## config.mk

```make
export PLATFORM = ihp-sg13g2
export DESIGN_NAME = tree_walker_flat
export DESIGN_NICKNAME = d
export VERILOG_FILES = /design/src/rtl/tree_walker_pkg.sv /design/src/rtl/tree_walker_if.sv /design/src/rtl/tree_walker.sv /design/src/flat_wrapper.sv
export SDC_FILE = /design/constraint.sdc
export NUM_CORES = 1
export LEC_CHECK = 0
export ABC_AREA = 1
export BUFFER_PORTS_ARGS = -buffer_cell sg13g2_buf_4
export CAP_MARGIN = 30
export CORE_MARGIN = 22
export CORE_UTILIZATION = 50
export CTS_CLUSTER_DIAMETER = 30
export DETAILED_ROUTE_END_ITERATION = 8
export PLACE_DENSITY = 0.79
export SYNTH_ARGS = -nofsm -noshare
export SYNTH_HDL_FRONTEND = slang
export SYNTH_SLANG_ARGS = --single-unit
```

## constraint.sdc

```tcl
create_clock -name clk -period 5.18 [get_ports clk]
set_clock_uncertainty 0.15 [all_clocks]
set_input_delay 0.259 -clock clk [delete_from_list [all_inputs] [get_ports clk]]
set_output_delay 0.259 -clock clk [all_outputs]
set_load 0.05 [all_outputs]
```

## src/rtl/tree_walker_pkg.sv

```systemverilog
// Shared definitions for the decision-tree walker: node word layout, node kinds,
// walker FSM states.
package tree_walker_pkg;

  localparam int NODE_W = 64;

  localparam logic NODE_LEAF     = 1'b0;
  localparam logic NODE_DECISION = 1'b1;

  // Walker FSM states, also visible on the debug state output.
  typedef enum logic [2:0] {
    ST_IDLE   = 3'd0,
    ST_FETCH  = 3'd1,
    ST_DECODE = 3'd2,
    ST_EVAL   = 3'd3,
    ST_RESULT = 3'd4
  } walker_state_t;

  // Node word, MSB first:
  // [63:32] value/threshold, [31:16] right child (local),
  // [15:8] feature index, [7:1] reserved, [0] node kind.
  typedef struct packed {
    logic [31:0] value;
    logic [15:0] right;
    logic [7:0]  f_index;
    logic [6:0]  rsvd;
    logic        kind;
  } tree_node_t;

endpackage

```

## src/rtl/tree_walker_if.sv

```systemverilog
// Bus bundle between one tree walker lane and its surroundings.
//
// Handshakes (both valid/ready):
//  - Start: a walk is accepted on a clock edge where start && start_ready.
//    tree_base is sampled on that edge. start_ready is high only while idle.
//  - Result: res_valid stays high, and res_value/res_err/res_depth stay stable,
//    until an edge with res_valid && res_ready. After that edge res_valid is low.
//  - node_data is the registered RAM output for the node_addr of the previous cycle.
//  - feature is a combinational lookup of feat_index.
interface tree_walker_if #(
  parameter int NODE_AW = 10,
  parameter int FEAT_AW = 5,
  parameter int DATA_W  = 32,
  parameter int DEPTH_W = 5
) ();
  import tree_walker_pkg::*;

  logic                start;
  logic                start_ready;
  logic [NODE_AW-1:0]  tree_base;
  logic [NODE_AW-1:0]  node_addr;
  logic [NODE_W-1:0]   node_data;
  logic [FEAT_AW-1:0]  feat_index;
  logic [DATA_W-1:0]   feature;
  logic                res_valid;
  logic                res_ready;
  logic [DATA_W-1:0]   res_value;
  logic                res_err;
  logic [DEPTH_W-1:0]  res_depth;
  walker_state_t       dbg_state;

  modport master (
    input  start, tree_base, node_data, feature, res_ready,
    output start_ready, node_addr, feat_index, res_valid,
           res_value, res_err, res_depth, dbg_state
  );

  modport slave (
    output start, tree_base, node_data, feature, res_ready,
    input  start_ready, node_addr, feat_index, res_valid,
           res_value, res_err, res_depth, dbg_state
  );

endinterface

```

## src/rtl/tree_walker.sv

```systemverilog
// Decision-tree traversal engine: walks one tree rooted at a base address in a
// shared node memory, fetching features per decision node, and returns the leaf
// value with depth and error information.
module tree_walker
  import tree_walker_pkg::*;
#(
  parameter int N_NODE     = 1024,
  parameter int N_FEATURE  = 32,
  parameter int DATA_W     = 32,
  parameter int MAX_DEPTH  = 16,
  parameter bit SIGNED_CMP = 1'b1
) (
  input logic           clk,
  input logic           rst_n,
  tree_walker_if.master bus
);

  localparam int NODE_AW = $clog2(N_NODE);
  localparam int FEAT_AW = $clog2(N_FEATURE);
  localparam int DEPTH_W = $clog2(MAX_DEPTH + 1);

  walker_state_t      r_state;
  walker_state_t      w_next_state;

  logic [NODE_AW-1:0] r_base;
  logic [NODE_AW-1:0] r_local;
  logic [NODE_AW-1:0] r_node_addr;
  logic [FEAT_AW-1:0] r_feat_index;
  tree_node_t         r_node;
  logic [DEPTH_W-1:0] r_depth;
  logic               r_err;
  logic [DATA_W-1:0]  r_value;

  tree_node_t         w_node;
  logic               w_accept;
  logic               w_is_leaf;
  logic               w_depth_hit;
  logic               w_fidx_bad;
  logic               w_right_bad;
  logic               w_go_left;
  logic               w_abort;
  logic [NODE_AW-1:0] w_next_local;
  logic [NODE_AW-1:0] w_fetch_addr;
  logic               w_unused;

  // Reduce a sum of two in-range addresses back into [0, N_NODE).
  function automatic logic [NODE_AW-1:0] f_wrap(input logic [NODE_AW:0] sum);
    logic [NODE_AW:0] lim;
    lim = (NODE_AW+1)'(N_NODE);
    if (sum >= lim) return NODE_AW'(sum - lim);
    return sum[NODE_AW-1:0];
  endfunction

  // Branch-left test; signedness fixed at elaboration.
  function automatic logic f_less(input logic [DATA_W-1:0] a, input logic [DATA_W-1:0] b);
    if (SIGNED_CMP) return $signed(a) < $signed(b);
    return a < b;
  endfunction

  assign w_node   = bus.node_data;
  assign w_accept = (r_state == ST_IDLE) && bus.start;

  // Decision evaluation on the latched node and the live feature value.
  always_comb begin
    w_is_leaf    = (r_node.kind == NODE_LEAF);
    w_depth_hit  = (r_depth == DEPTH_W'(MAX_DEPTH));
    w_fidx_bad   = (32'(r_node.f_index) >= 32'(N_FEATURE));
    w_right_bad  = (32'(r_node.right) >= 32'(N_NODE));
    w_go_left    = f_less(bus.feature, DATA_W'(r_node.value));
    w_abort      = !w_is_leaf &&
                   (w_depth_hit || w_fidx_bad || (!w_go_left && w_right_bad));
    w_next_local = w_go_left ? f_wrap({1'b0, r_local} + 1'b1)
                             : NODE_AW'(r_node.right);
    w_fetch_addr = f_wrap({1'b0, r_base} + {1'b0, w_next_local});
  end

  // Reserved node bits carry no meaning for the walker.
  assign w_unused = ^r_node.rsvd;

  // FSM state register.
  always_ff @(posedge clk) begin
    if (!rst_n) r_state <= ST_IDLE;
    else        r_state <= w_next_state;
  end

  // FSM next-state logic.
  always_comb begin
    w_next_state = r_state;
    case (r_state)
      ST_IDLE:   if (bus.start) w_next_state = ST_FETCH;
      ST_FETCH:  w_next_state = ST_DECODE;
      ST_DECODE: w_next_state = ST_EVAL;
      ST_EVAL:   w_next_state = (w_is_leaf || w_abort) ? ST_RESULT : ST_FETCH;
      ST_RESULT: if (bus.res_ready) w_next_state = ST_IDLE;
      default:   w_next_state = ST_IDLE;
    endcase
  end

  // FSM outputs and registered datapath onto the bus.
  always_comb begin
    bus.start_ready = (r_state == ST_IDLE);
    bus.res_valid   = (r_state == ST_RESULT);
    bus.node_addr   = r_node_addr;
    bus.feat_index  = r_feat_index;
    bus.res_value   = r_value;
    bus.res_err     = r_err;
    bus.res_depth   = r_depth;
    bus.dbg_state   = r_state;
  end

  // Walk datapath: base/local pointer, node latch, depth, error and result.
  always_ff @(posedge clk) begin
    if (!rst_n) begin
      r_base       <= '0;
      r_local      <= '0;
      r_node_addr  <= '0;
      r_feat_index <= '0;
      r_node       <= '0;
      r_depth      <= '0;
      r_err        <= 1'b0;
      r_value      <= '0;
    end else begin
      case (r_state)
        ST_IDLE: begin
          if (w_accept) begin
            r_base      <= bus.tree_base;
            r_local     <= '0;
            r_node_addr <= f_wrap({1'b0, bus.tree_base});
            r_depth     <= '0;
            r_err       <= 1'b0;
            r_value     <= '0;
          end
        end
        ST_DECODE: begin
          r_node       <= w_node;
          r_feat_index <= w_node.f_index[FEAT_AW-1:0];
        end
        ST_EVAL: begin
          if (w_is_leaf) begin
            r_value <= DATA_W'(r_node.value);
          end else if (w_depth_hit || w_fidx_bad) begin
            r_err   <= 1'b1;
            r_value <= '0;
          end else begin
            r_depth     <= r_depth + 1'b1;
            r_local     <= w_next_local;
            r_node_addr <= w_fetch_addr;
            if (!w_go_left && w_right_bad) begin
              r_err   <= 1'b1;
              r_value <= '0;
            end
          end
        end
        default: ;
      endcase
    end
  end

endmodule
```

## src/flat_wrapper.sv

```systemverilog
// flat-port wrapper written by rule: the top's interface ports become plain ports
module tree_walker_flat import tree_walker_pkg::*;
#(
  parameter int N_NODE     = 1024,
  parameter int N_FEATURE  = 32,
  parameter int DATA_W     = 32,
  parameter int MAX_DEPTH  = 16,
  parameter bit SIGNED_CMP = 1'b1
)
  (clk, rst_n, bus_start, bus_tree_base, bus_node_data, bus_feature, bus_res_ready, bus_start_ready, bus_node_addr, bus_feat_index, bus_res_valid, bus_res_value, bus_res_err, bus_res_depth, bus_dbg_state);
  tree_walker_if #(.DATA_W(DATA_W)) bus_i ();
  input logic clk;
  input logic rst_n;
  input wire logic [$bits(bus_i.start)-1:0] bus_start;
  input wire logic [$bits(bus_i.tree_base)-1:0] bus_tree_base;
  input wire logic [$bits(bus_i.node_data)-1:0] bus_node_data;
  input wire logic [$bits(bus_i.feature)-1:0] bus_feature;
  input wire logic [$bits(bus_i.res_ready)-1:0] bus_res_ready;
  output wire logic [$bits(bus_i.start_ready)-1:0] bus_start_ready;
  output wire logic [$bits(bus_i.node_addr)-1:0] bus_node_addr;
  output wire logic [$bits(bus_i.feat_index)-1:0] bus_feat_index;
  output wire logic [$bits(bus_i.res_valid)-1:0] bus_res_valid;
  output wire logic [$bits(bus_i.res_value)-1:0] bus_res_value;
  output wire logic [$bits(bus_i.res_err)-1:0] bus_res_err;
  output wire logic [$bits(bus_i.res_depth)-1:0] bus_res_depth;
  output wire logic [$bits(bus_i.dbg_state)-1:0] bus_dbg_state;
  assign bus_i.start = bus_start;
  assign bus_i.tree_base = bus_tree_base;
  assign bus_i.node_data = bus_node_data;
  assign bus_i.feature = bus_feature;
  assign bus_i.res_ready = bus_res_ready;
  assign bus_start_ready = bus_i.start_ready;
  assign bus_node_addr = bus_i.node_addr;
  assign bus_feat_index = bus_i.feat_index;
  assign bus_res_valid = bus_i.res_valid;
  assign bus_res_value = bus_i.res_value;
  assign bus_res_err = bus_i.res_err;
  assign bus_res_depth = bus_i.res_depth;
  assign bus_dbg_state = bus_i.dbg_state;
  tree_walker #(.N_NODE(N_NODE), .N_FEATURE(N_FEATURE), .DATA_W(DATA_W), .MAX_DEPTH(MAX_DEPTH), .SIGNED_CMP(SIGNED_CMP)) u_core (.clk(clk), .rst_n(rst_n), .bus(bus_i));
endmodule
```

==> results of run 1 <==
-- logic make-up after synthesis --
group | synth area share
compound gates | 0.1934
simple gates | 0.1748
buf+inv | 0.08364
other cells | 0.0006017
flops | 0.5199
xor+xnor | 0.02768
-- synthesized netlist by cell type, drive strengths merged (5+ instances only) --
| library cell | instances |
|---|---|
| a21oi | 147 |
| nand4 | 5 |
| buf | 48 |
| nor2 | 56 |
| nand2b | 11 |
| inv | 115 |
| xnor2 | 13 |
| nor4 | 5 |
| dfrbpq | 128 |
| nand3 | 12 |
| nand2 | 147 |
| nor2b | 8 |
| xor2 | 10 |
| o21ai | 95 |
| nor3 | 13 |
| a22oi | 11 |
-- worst max path at each step --
stage	start	to	slack, ns	cells past startpoint
floorplan	bus_feature[0]	u_core.bus.node_addr[9]$_SDFFE_PN0P_	2.69	41
global placement	bus_feature[2]	u_core.bus.node_addr[9]$_SDFFE_PN0P_	2.34	40
detailed placement	bus_feature[2]	u_core.bus.node_addr[9]$_SDFFE_PN0P_	2.30	40
CTS	u_core.r_node[34]$_SDFFE_PN0P_	u_core.bus.node_addr[9]$_SDFFE_PN0P_	2.37	38
global route	u_core.r_node[33]$_SDFFE_PN0P_	u_core.bus.node_addr[9]$_SDFFE_PN0P_	2.02	38
finish	u_core.r_node[50]$_SDFFE_PN0P_	u_core.bus.node_addr[9]$_SDFFE_PN0P_	2.40	32
-- repair_timing --
action / in CTS / in global routing
setup endpoints to repair: 0 / 0
hold buffers: 70 / 0
gates resized for setup: 0 / 0
endpoints found under the hold margin: 74 / 0
-- through the flow --
| stage | std cells | hold WS, ns | total power, W | cell area [sq um] |
|---|---|---|---|---|
| 3_3_place_gp | 1124 | 0.1281 | 0.001823 | 15350 |
| 5_1_grt | 1243 | 0.1559 | 0.003256 | 18000 |
| 4_1_cts | 1243 | 0.1403 | 0.003155 | 18000 |
| 2_1_floorplan | 955 | 0.1139 | 0.001704 | 12980 |
| 6_report | 1243 | 0.1356 | 0.003151 | 18000 |
| 3_5_place_dp | 1124 | 0.1324 | 0.001835 | 15350 |
-- tightest hold or removal path, delay by kind of cell, from the launching register on --
| family | cells | cell delay, ns |
|---|---|---|
| DFF | 1 | 0.17 |
| AOI/OAI and AO/OA | 1 | 0.05 |
| buffers and inverters | 1 | 0.03 |
-- state kept, by name (all words and copies together) (netlist names) --
| name | count |
|---|---|
| u_core.bus.res_err | 1 |
| u_core.bus.dbg_state | 3 |
| u_core.bus.res_depth | 5 |
| u_core.bus.node_addr | 10 |
| u_core.r_node | 57 |
| u_core.r_base | 10 |
| u_core.r_local | 10 |
| u_core.bus.res_value | 32 |
-- layout make-up --
cell class / count / area (sq um) / area share
Clock buffer: 49 / 1504 / 0.08359
Sequential cell: 128 / 6271 / 0.3485
Timing Repair Buffer: 287 / 3879 / 0.2156
Multi-Input combinational cell: 536 / 4775 / 0.2654
Inverter: 115 / 636.9 / 0.03539
Tie cell: 128 / 929.0 / 0.05162
-- power breakdown --
group	total (W)	internal, W	switching (W)
logic	0.000388	0.000163	0.000225
registers	0.00148	0.00145	0.0000328
clock network	0.00128	0.000914	0.000369
-- per-layer routing --
metal | global-route usage | wire length [microns]
Metal3 | 0.1330 | 10960
Metal4 | 0.003720 | 1102
Metal2 | 0.2730 | 16660
Metal5 | 0 | 0
==> key figures, run 1 <==
Worst setup path
  • Crit path required time: 5.27 ns
  • Max incr delay on CP: 0.20 ns
  • Buf/Inv on CP: 1
  • Worst-path fanout max: 3
  • CP top delay family: simple AND/OR/NAND/NOR gates
  • Critical path class: flop to flop
  • R2r setup slk: 2.40 ns
  • Worst reg-to-reg path cell count: 32
  • Max stage delay cell, worst path: o21ai_1
  • Arrival @ worst endpoint: 2.88 ns
  • Most Frequent Cell on Critical Path: nand2_2
  • R2r startpoint: u_core.r_node[50]$_SDFFE_PN0P_
  • CP startpoint kind: flop
  • Reg-to-Reg End: u_core.bus.node_addr[9]$_SDFFE_PN0P_
  • CP Capture Type: flop

Routing
  • Via count: 6496
  • WL final: 28720 microns
  • DRC viols: 0
  • DR iter-0 viols: 360
  • Via/cell ratio: 5.226
  • Post-DRT Antenna Nets: 0
  • DR pass1 iterations: 4
  • WL/cell: 23.11 microns

Outcome
  • Failing checks: max-fanout violations
  • Outcome: finished, violations left

Global routing
  • GRT overflow: 0
  • Initial antenna violation count: 0
  • Number of global-route vias before repair: 6611
  • First-pass GRT wire length: 44670 microns
  • Total GRT Usage: 0.09823
  • Largest net degree at the start of global routing: 17

Synthesis
  • Yosys top cell area share: 0.5199
  • Yosys top cell by area: dfrbpq_1
  • Ys flop type: dfrbpq_1
  • Synth Instances: 828
  • Synth area leaders: dfrbpq_1 (52%), a21oi_1 (11%), nand2_1 (7.5%)
  • Synth unique cells: 28
  • Sequential share of the synthesized area: 0.5199
  • Mean Syn Cell Area: 14.57 sq um
  • Yosys warns: 1
  • Mapped Area: 12060 sq um
  • Yosys reg bits: 128

Floorplanning
  • Area of the core: 23440 sq um
  • Row cnt: 40
  • I/O pins: 168
  • Die Wd: 199.3 microns
  • N_taps: 0
  • Die area: 39730 sq um
  • Initial core utilization: 0.5146
  • Die Ht: 199.3 microns

Placement
  • HPWL Detailed: 21070 microns
  • IO buf count: 160
  • Post-Place Worst Slack: 2.297 ns
  • GP Congestion: 0.5385

Timing
  • Final hold vios: 0
  • Fin crit share: 0.5376
  • RSZ-0062 raised after global routing: false
  • Worst-Margin Slew: 0.3949 ns
  • Pins Over Slew Limit: 0
  • Final WS setup: 2.395 ns
  • Final min period: 2.785 ns
  • Fmax: 0.3591 GHz
  • Worst slew margin: 0.8425
  • Max-fanout violation count: 1
  • # setup viols final: 0
  • Fin Setup TNS: 0 ns

Clock tree
  • Sink Count: 128
  • Post-CTS Setup Bufs: 0
  • CTS tree: done
  • Clk pin slew, worst setup/hold paths: 0.03 ns
  • Clock Latency Late Sink: 0.37 ns
  • Clock Tree Root: buf_8
  • CTS Buf Count: 49
  • Longest Clk Path Bufs: 3
  • H-tree depth: 5

Pwr
  • PD cells: 175.1 nW/um^2
  • Maximum VDD drop: 0.003544 V
  • Leak: 496.2 nW

Worst hold path
  • Hold path cells: 2
  • Hold Crit Class: flop to flop
  • Worst Hold End: u_core.r_node[8]$_SDFFE_PN0P_
  • Hold path start: u_core.r_node[8]$_SDFFE_PN0P_

Flow run
  • Max-cap viol count: 0

Cells and area
  • # nets final: 1355
  • Post-layout util: 0.7676
  • Fillers: 979
  • Commonest cells after routing, fill and taps aside: buf_4 (160), a21oi_1 (146), dfrbpq_1 (128), tiehi (128), nand2_1 (124)
  • Diode count: 0
  • Share of cells above drive strength 1: 0.1939
  • Area growth syn-to-layout: 49.19%
  • Most common cell after layout, fill and taps aside: buf_4
No activity file was read; power rests on OpenSTA's default activity.
==> inputs of run 2 (changes only) <==
Settings changed: ABC_AREA 1 to 0, PLACE_DENSITY 0.79 to 0.81.
Clock period 5.18 ns to 2.4 ns, I/O delays scaled along.
==> run 2 against run 1 <==
Net effect:
- the run still ends with max-fanout violations unresolved
- first-iteration DRC count is 27% higher
- combinational power rose to 2.7 times the previous value
- power increased by 120%
- utilization is 4.4 points lower
- clock-buffer cell count unchanged
- cell count is 4.9% higher
- fmax increased by 22%
- register-to-register slack got worse by 2.3 ns
- non-clock buffer count up 38
- clock power up 120%
- critical path type unchanged
==> key figures, run 2 <==
Global routing
  • Largest net degree at the start of global routing: 17 (unchanged)
  • First-pass GRT wire length: 52710 microns (+18%)
  • Total GRT Usage: 0.1061 (+0.007826)
  • Initial antenna violation count: 0 (unchanged)
  • Number of global-route vias before repair: 7637 (+16%)
  • GRT overflow: 0 (unchanged)

Worst setup path
  • Crit path required time: 2.49 ns (-2.78 ns)
  • Critical path class: flop to flop
  • Arrival @ worst endpoint: 2.37 ns (-0.51 ns)
  • CP Capture Type: flop
  • CP startpoint kind: flop
  • Worst-path fanout max: 8 (+5)

Clock tree
  • Longest Clk Path Bufs: 3 (unchanged)
  • H-tree depth: 5 (unchanged)
  • CTS tree: done
  • Clock Latency Late Sink: 0.37 ns (about the same)
  • Clk pin slew, worst setup/hold paths: 0.02 ns (about the same)
  • Sink Count: 128 (unchanged)
  • Clock Tree Root: buf_8
  • CTS Buf Count: 49 (unchanged)

Cells and area
  • # nets final: 1416 (+4.5%)
  • Post-layout util: 0.7233 (-0.04434)
  • Reg with most FFs: u_core.r_node
  • Share of cells above drive strength 1: 0.1794 (-0.01444)
  • Diode count: 0 (unchanged)
  • Area growth syn-to-layout: 42.68%
  • Fillers: 1188 (+21%)
  • Most common cell after layout, fill and taps aside: buf_4
  • Commonest cells after routing, fill and taps aside: buf_4 (160), dfrbpq_1 (128), tiehi (128)
  • Final Cell Area: 19300 sq um (+7.2%)
  • Max reg flops: 57 (unchanged)

Placement
  • GP Congestion: 0.5522 (+2.5%)
  • HPWL Detailed: 25180 microns (+19%)
  • IO buf count: 160 (unchanged)
  • Placement Cell Area: 16540 sq um (+7.8%)

Timing
  • Worst-Margin Slew: 0.4740 ns (+0.07917 ns)
  • WHS: 0.1506 ns (+0.01503 ns)
  • Worst slew margin: 0.8109 (-0.03158)
  • Max-fanout violation count: 1 (unchanged)
  • Pins Over Slew Limit: 0 (unchanged)
  • Fmax: 0.4377 GHz (+22%)
  • Fin crit share: 0.9519 (+0.4143)
  • Final hold vios: 0 (unchanged)
  • # setup viols final: 0 (unchanged)
  • Final min period: 2.285 ns (-0.5001 ns)

Floorplanning
  • Area of the core: 26680 sq um (+14%)
  • Initial core utilization: 0.5069 (-0.007615)
  • Die Wd: 208.5 microns (+4.6%)
  • Row cnt: 43 (+7.5%)
  • N_taps: 0 (unchanged)
  • Die Ht: 208.5 microns (+4.6%)
  • I/O pins: 168 (unchanged)
  • Die area: 43460 sq um (+9.4%)

Routing
  • DR iter-0 viols: 456 (+27%)
  • Via count: 7518 (+16%)
  • DR pass1 iterations: 4 (unchanged)
  • WL/cell: 26.04 microns (+13%)
  • Post-DRT Antenna Nets: 0 (unchanged)
  • DRC viols: 0 (unchanged)
  • Via/cell ratio: 5.765 (+10%)
  • WL final: 33950 microns (+18%)

Synthesis
  • Ys flop type: dfrbpq_1
  • Mapped Area: 13530 sq um (+12%)
  • Yosys top cell area share: 0.4636 (-0.05624)
  • Yosys reg bits: 128 (unchanged)
  • Synth area leaders: dfrbpq_1 (46%), a21oi_1 (7.0%), nand3_1 (5.8%)
  • Most common cell in the synthesized netlist: dfrbpq_1
  • Post-synth top cells: dfrbpq_1 (128), a21oi_1 (105), nand2_1 (100), nand3_1 (87), nor2_1 (61)
  • Yosys warns: 1 (unchanged)
  • Synth Instances: 887 (+7.1%)
  • Yosys top cell by area: dfrbpq_1
  • Mean Syn Cell Area: 15.25 sq um (+4.7%)
  • Synth unique cells: 39 (+39%)
  • Sequential share of the synthesized area: 0.4636 (-0.05624)

Outcome
  • Outcome: finished, violations left
  • Failing checks: max-fanout violations

Pwr
  • Cell-internal power: 0.005507 W (+120%)
  • Logic pwr share: 0.149 (+0.026)
  • Sw Ratio: 0.2132 (+0.01444)
  • Leak: 620.6 nW (+25%)
  • Register share of total power: 0.454 (-0.016)
  • Clock power frac: 0.397 (-0.010)
  • PD cells: 362.7 nW/um^2 (+110%)
  • Maximum VDD drop: 0.004884 V (+38%)
  • Switch Pwr: 0.001492 W (+140%)

Worst hold path
  • Hold Crit Class: flop to flop

Flow run
  • Max-cap viol count: 0 (unchanged)
-- run 2: routing by layer --
metal   GRT usage  wire length (microns)  up-vias
Metal1          -                      -     3874
Metal2     0.2796                  18510     3391
Metal3     0.1548                  13820      249
Metal4   0.004442                   1607        4
Metal5          0                     13        -
-- run 2: path summary, 6_finish.rpt --
path,start,end,slack (ns),cells after the start
min reg2reg,u_core.r_node[30]$_SDFFE_PN0P_,u_core.r_node[30]$_SDFFE_PN0P_,0.15,2
min,u_core.r_node[30]$_SDFFE_PN0P_,u_core.r_node[30]$_SDFFE_PN0P_,0.15,2
max,u_core.r_node[53]$_SDFFE_PN0P_,u_core.bus.node_addr[0]$_SDFFE_PN0P_,0.12,14
max reg2reg,u_core.r_node[53]$_SDFFE_PN0P_,u_core.bus.node_addr[0]$_SDFFE_PN0P_,0.12,14
-- run 2: cells by family after synthesis --
kind of cell    share of synthesized area
other cells                     0.0005366
flops                              0.4636
compound gates                     0.1483
xor+xnor                          0.04186
simple gates                       0.2586
mux                              0.009525
buf+inv                           0.07754
-- run 2: final cells by class --
class / count / area, sq um / share of cell area
Timing Repair Buffer: 325 / 4218 / 0.2186
Sequential cell: 128 / 6271 / 0.3249
Inverter: 23 / 130.6 / 0.006769
Tie cell: 128 / 929.0 / 0.04813
Multi-Input combinational cell: 651 / 6247 / 0.3237
Clock buffer: 49 / 1504 / 0.07794
-- run 2: worst max-delay path: stages, from the launching register on --
cell and delay (ns):
dfrbpq_1 0.21, xor2_1 0.13, nor4_2 0.20, nand3_1 0.19, nor4_2 0.15, a221oi_1 0.12, o21ai_1 0.17, buf_8 0.14
buf_8 0.09, buf_1 0.15, nor2_1 0.06, a21oi_1 0.12, xnor2_1 0.12, a21oi_1 0.09, a21oi_1 0.09
-- run 2: timing repair --
item                       4_1_cts  5_1_grt
setup buffers                    0        4
hold endpoints to repair        94        0
pin swaps                        0        7
hold buffers                    72        0
setup endpoints to repair       17       37
gates resized for setup          2        7
-- run 2: power by group through the flow --
stage / registers [W] / logic [W] / clock network, W
floorplan: 0.00321 / 0.000564 / 0
global placement: 0.00319 / 0.000906 / 0
detailed placement: 0.00320 / 0.000931 / 0
CTS: 0.00317 / 0.00102 / 0.00278
global route: 0.00319 / 0.00114 / 0.00290
finish: 0.00318 / 0.00105 / 0.00278
-- run 2: metrics by stage --
step | setup TNS (ns) | setup slack (ns) | cells | power [W]
detailed placement | -0.2684 | -0.03969 | 1179 | 0.004127
global placement | 0 | 0.1273 | 1179 | 0.004098
CTS | 0 | 0.02138 | 1300 | 0.006975
floorplan | 0 | 0.3520 | 1014 | 0.003778
finish | 0 | 0.1154 | 1304 | 0.007000
global route | -0.08333 | -0.02829 | 1304 | 0.007229
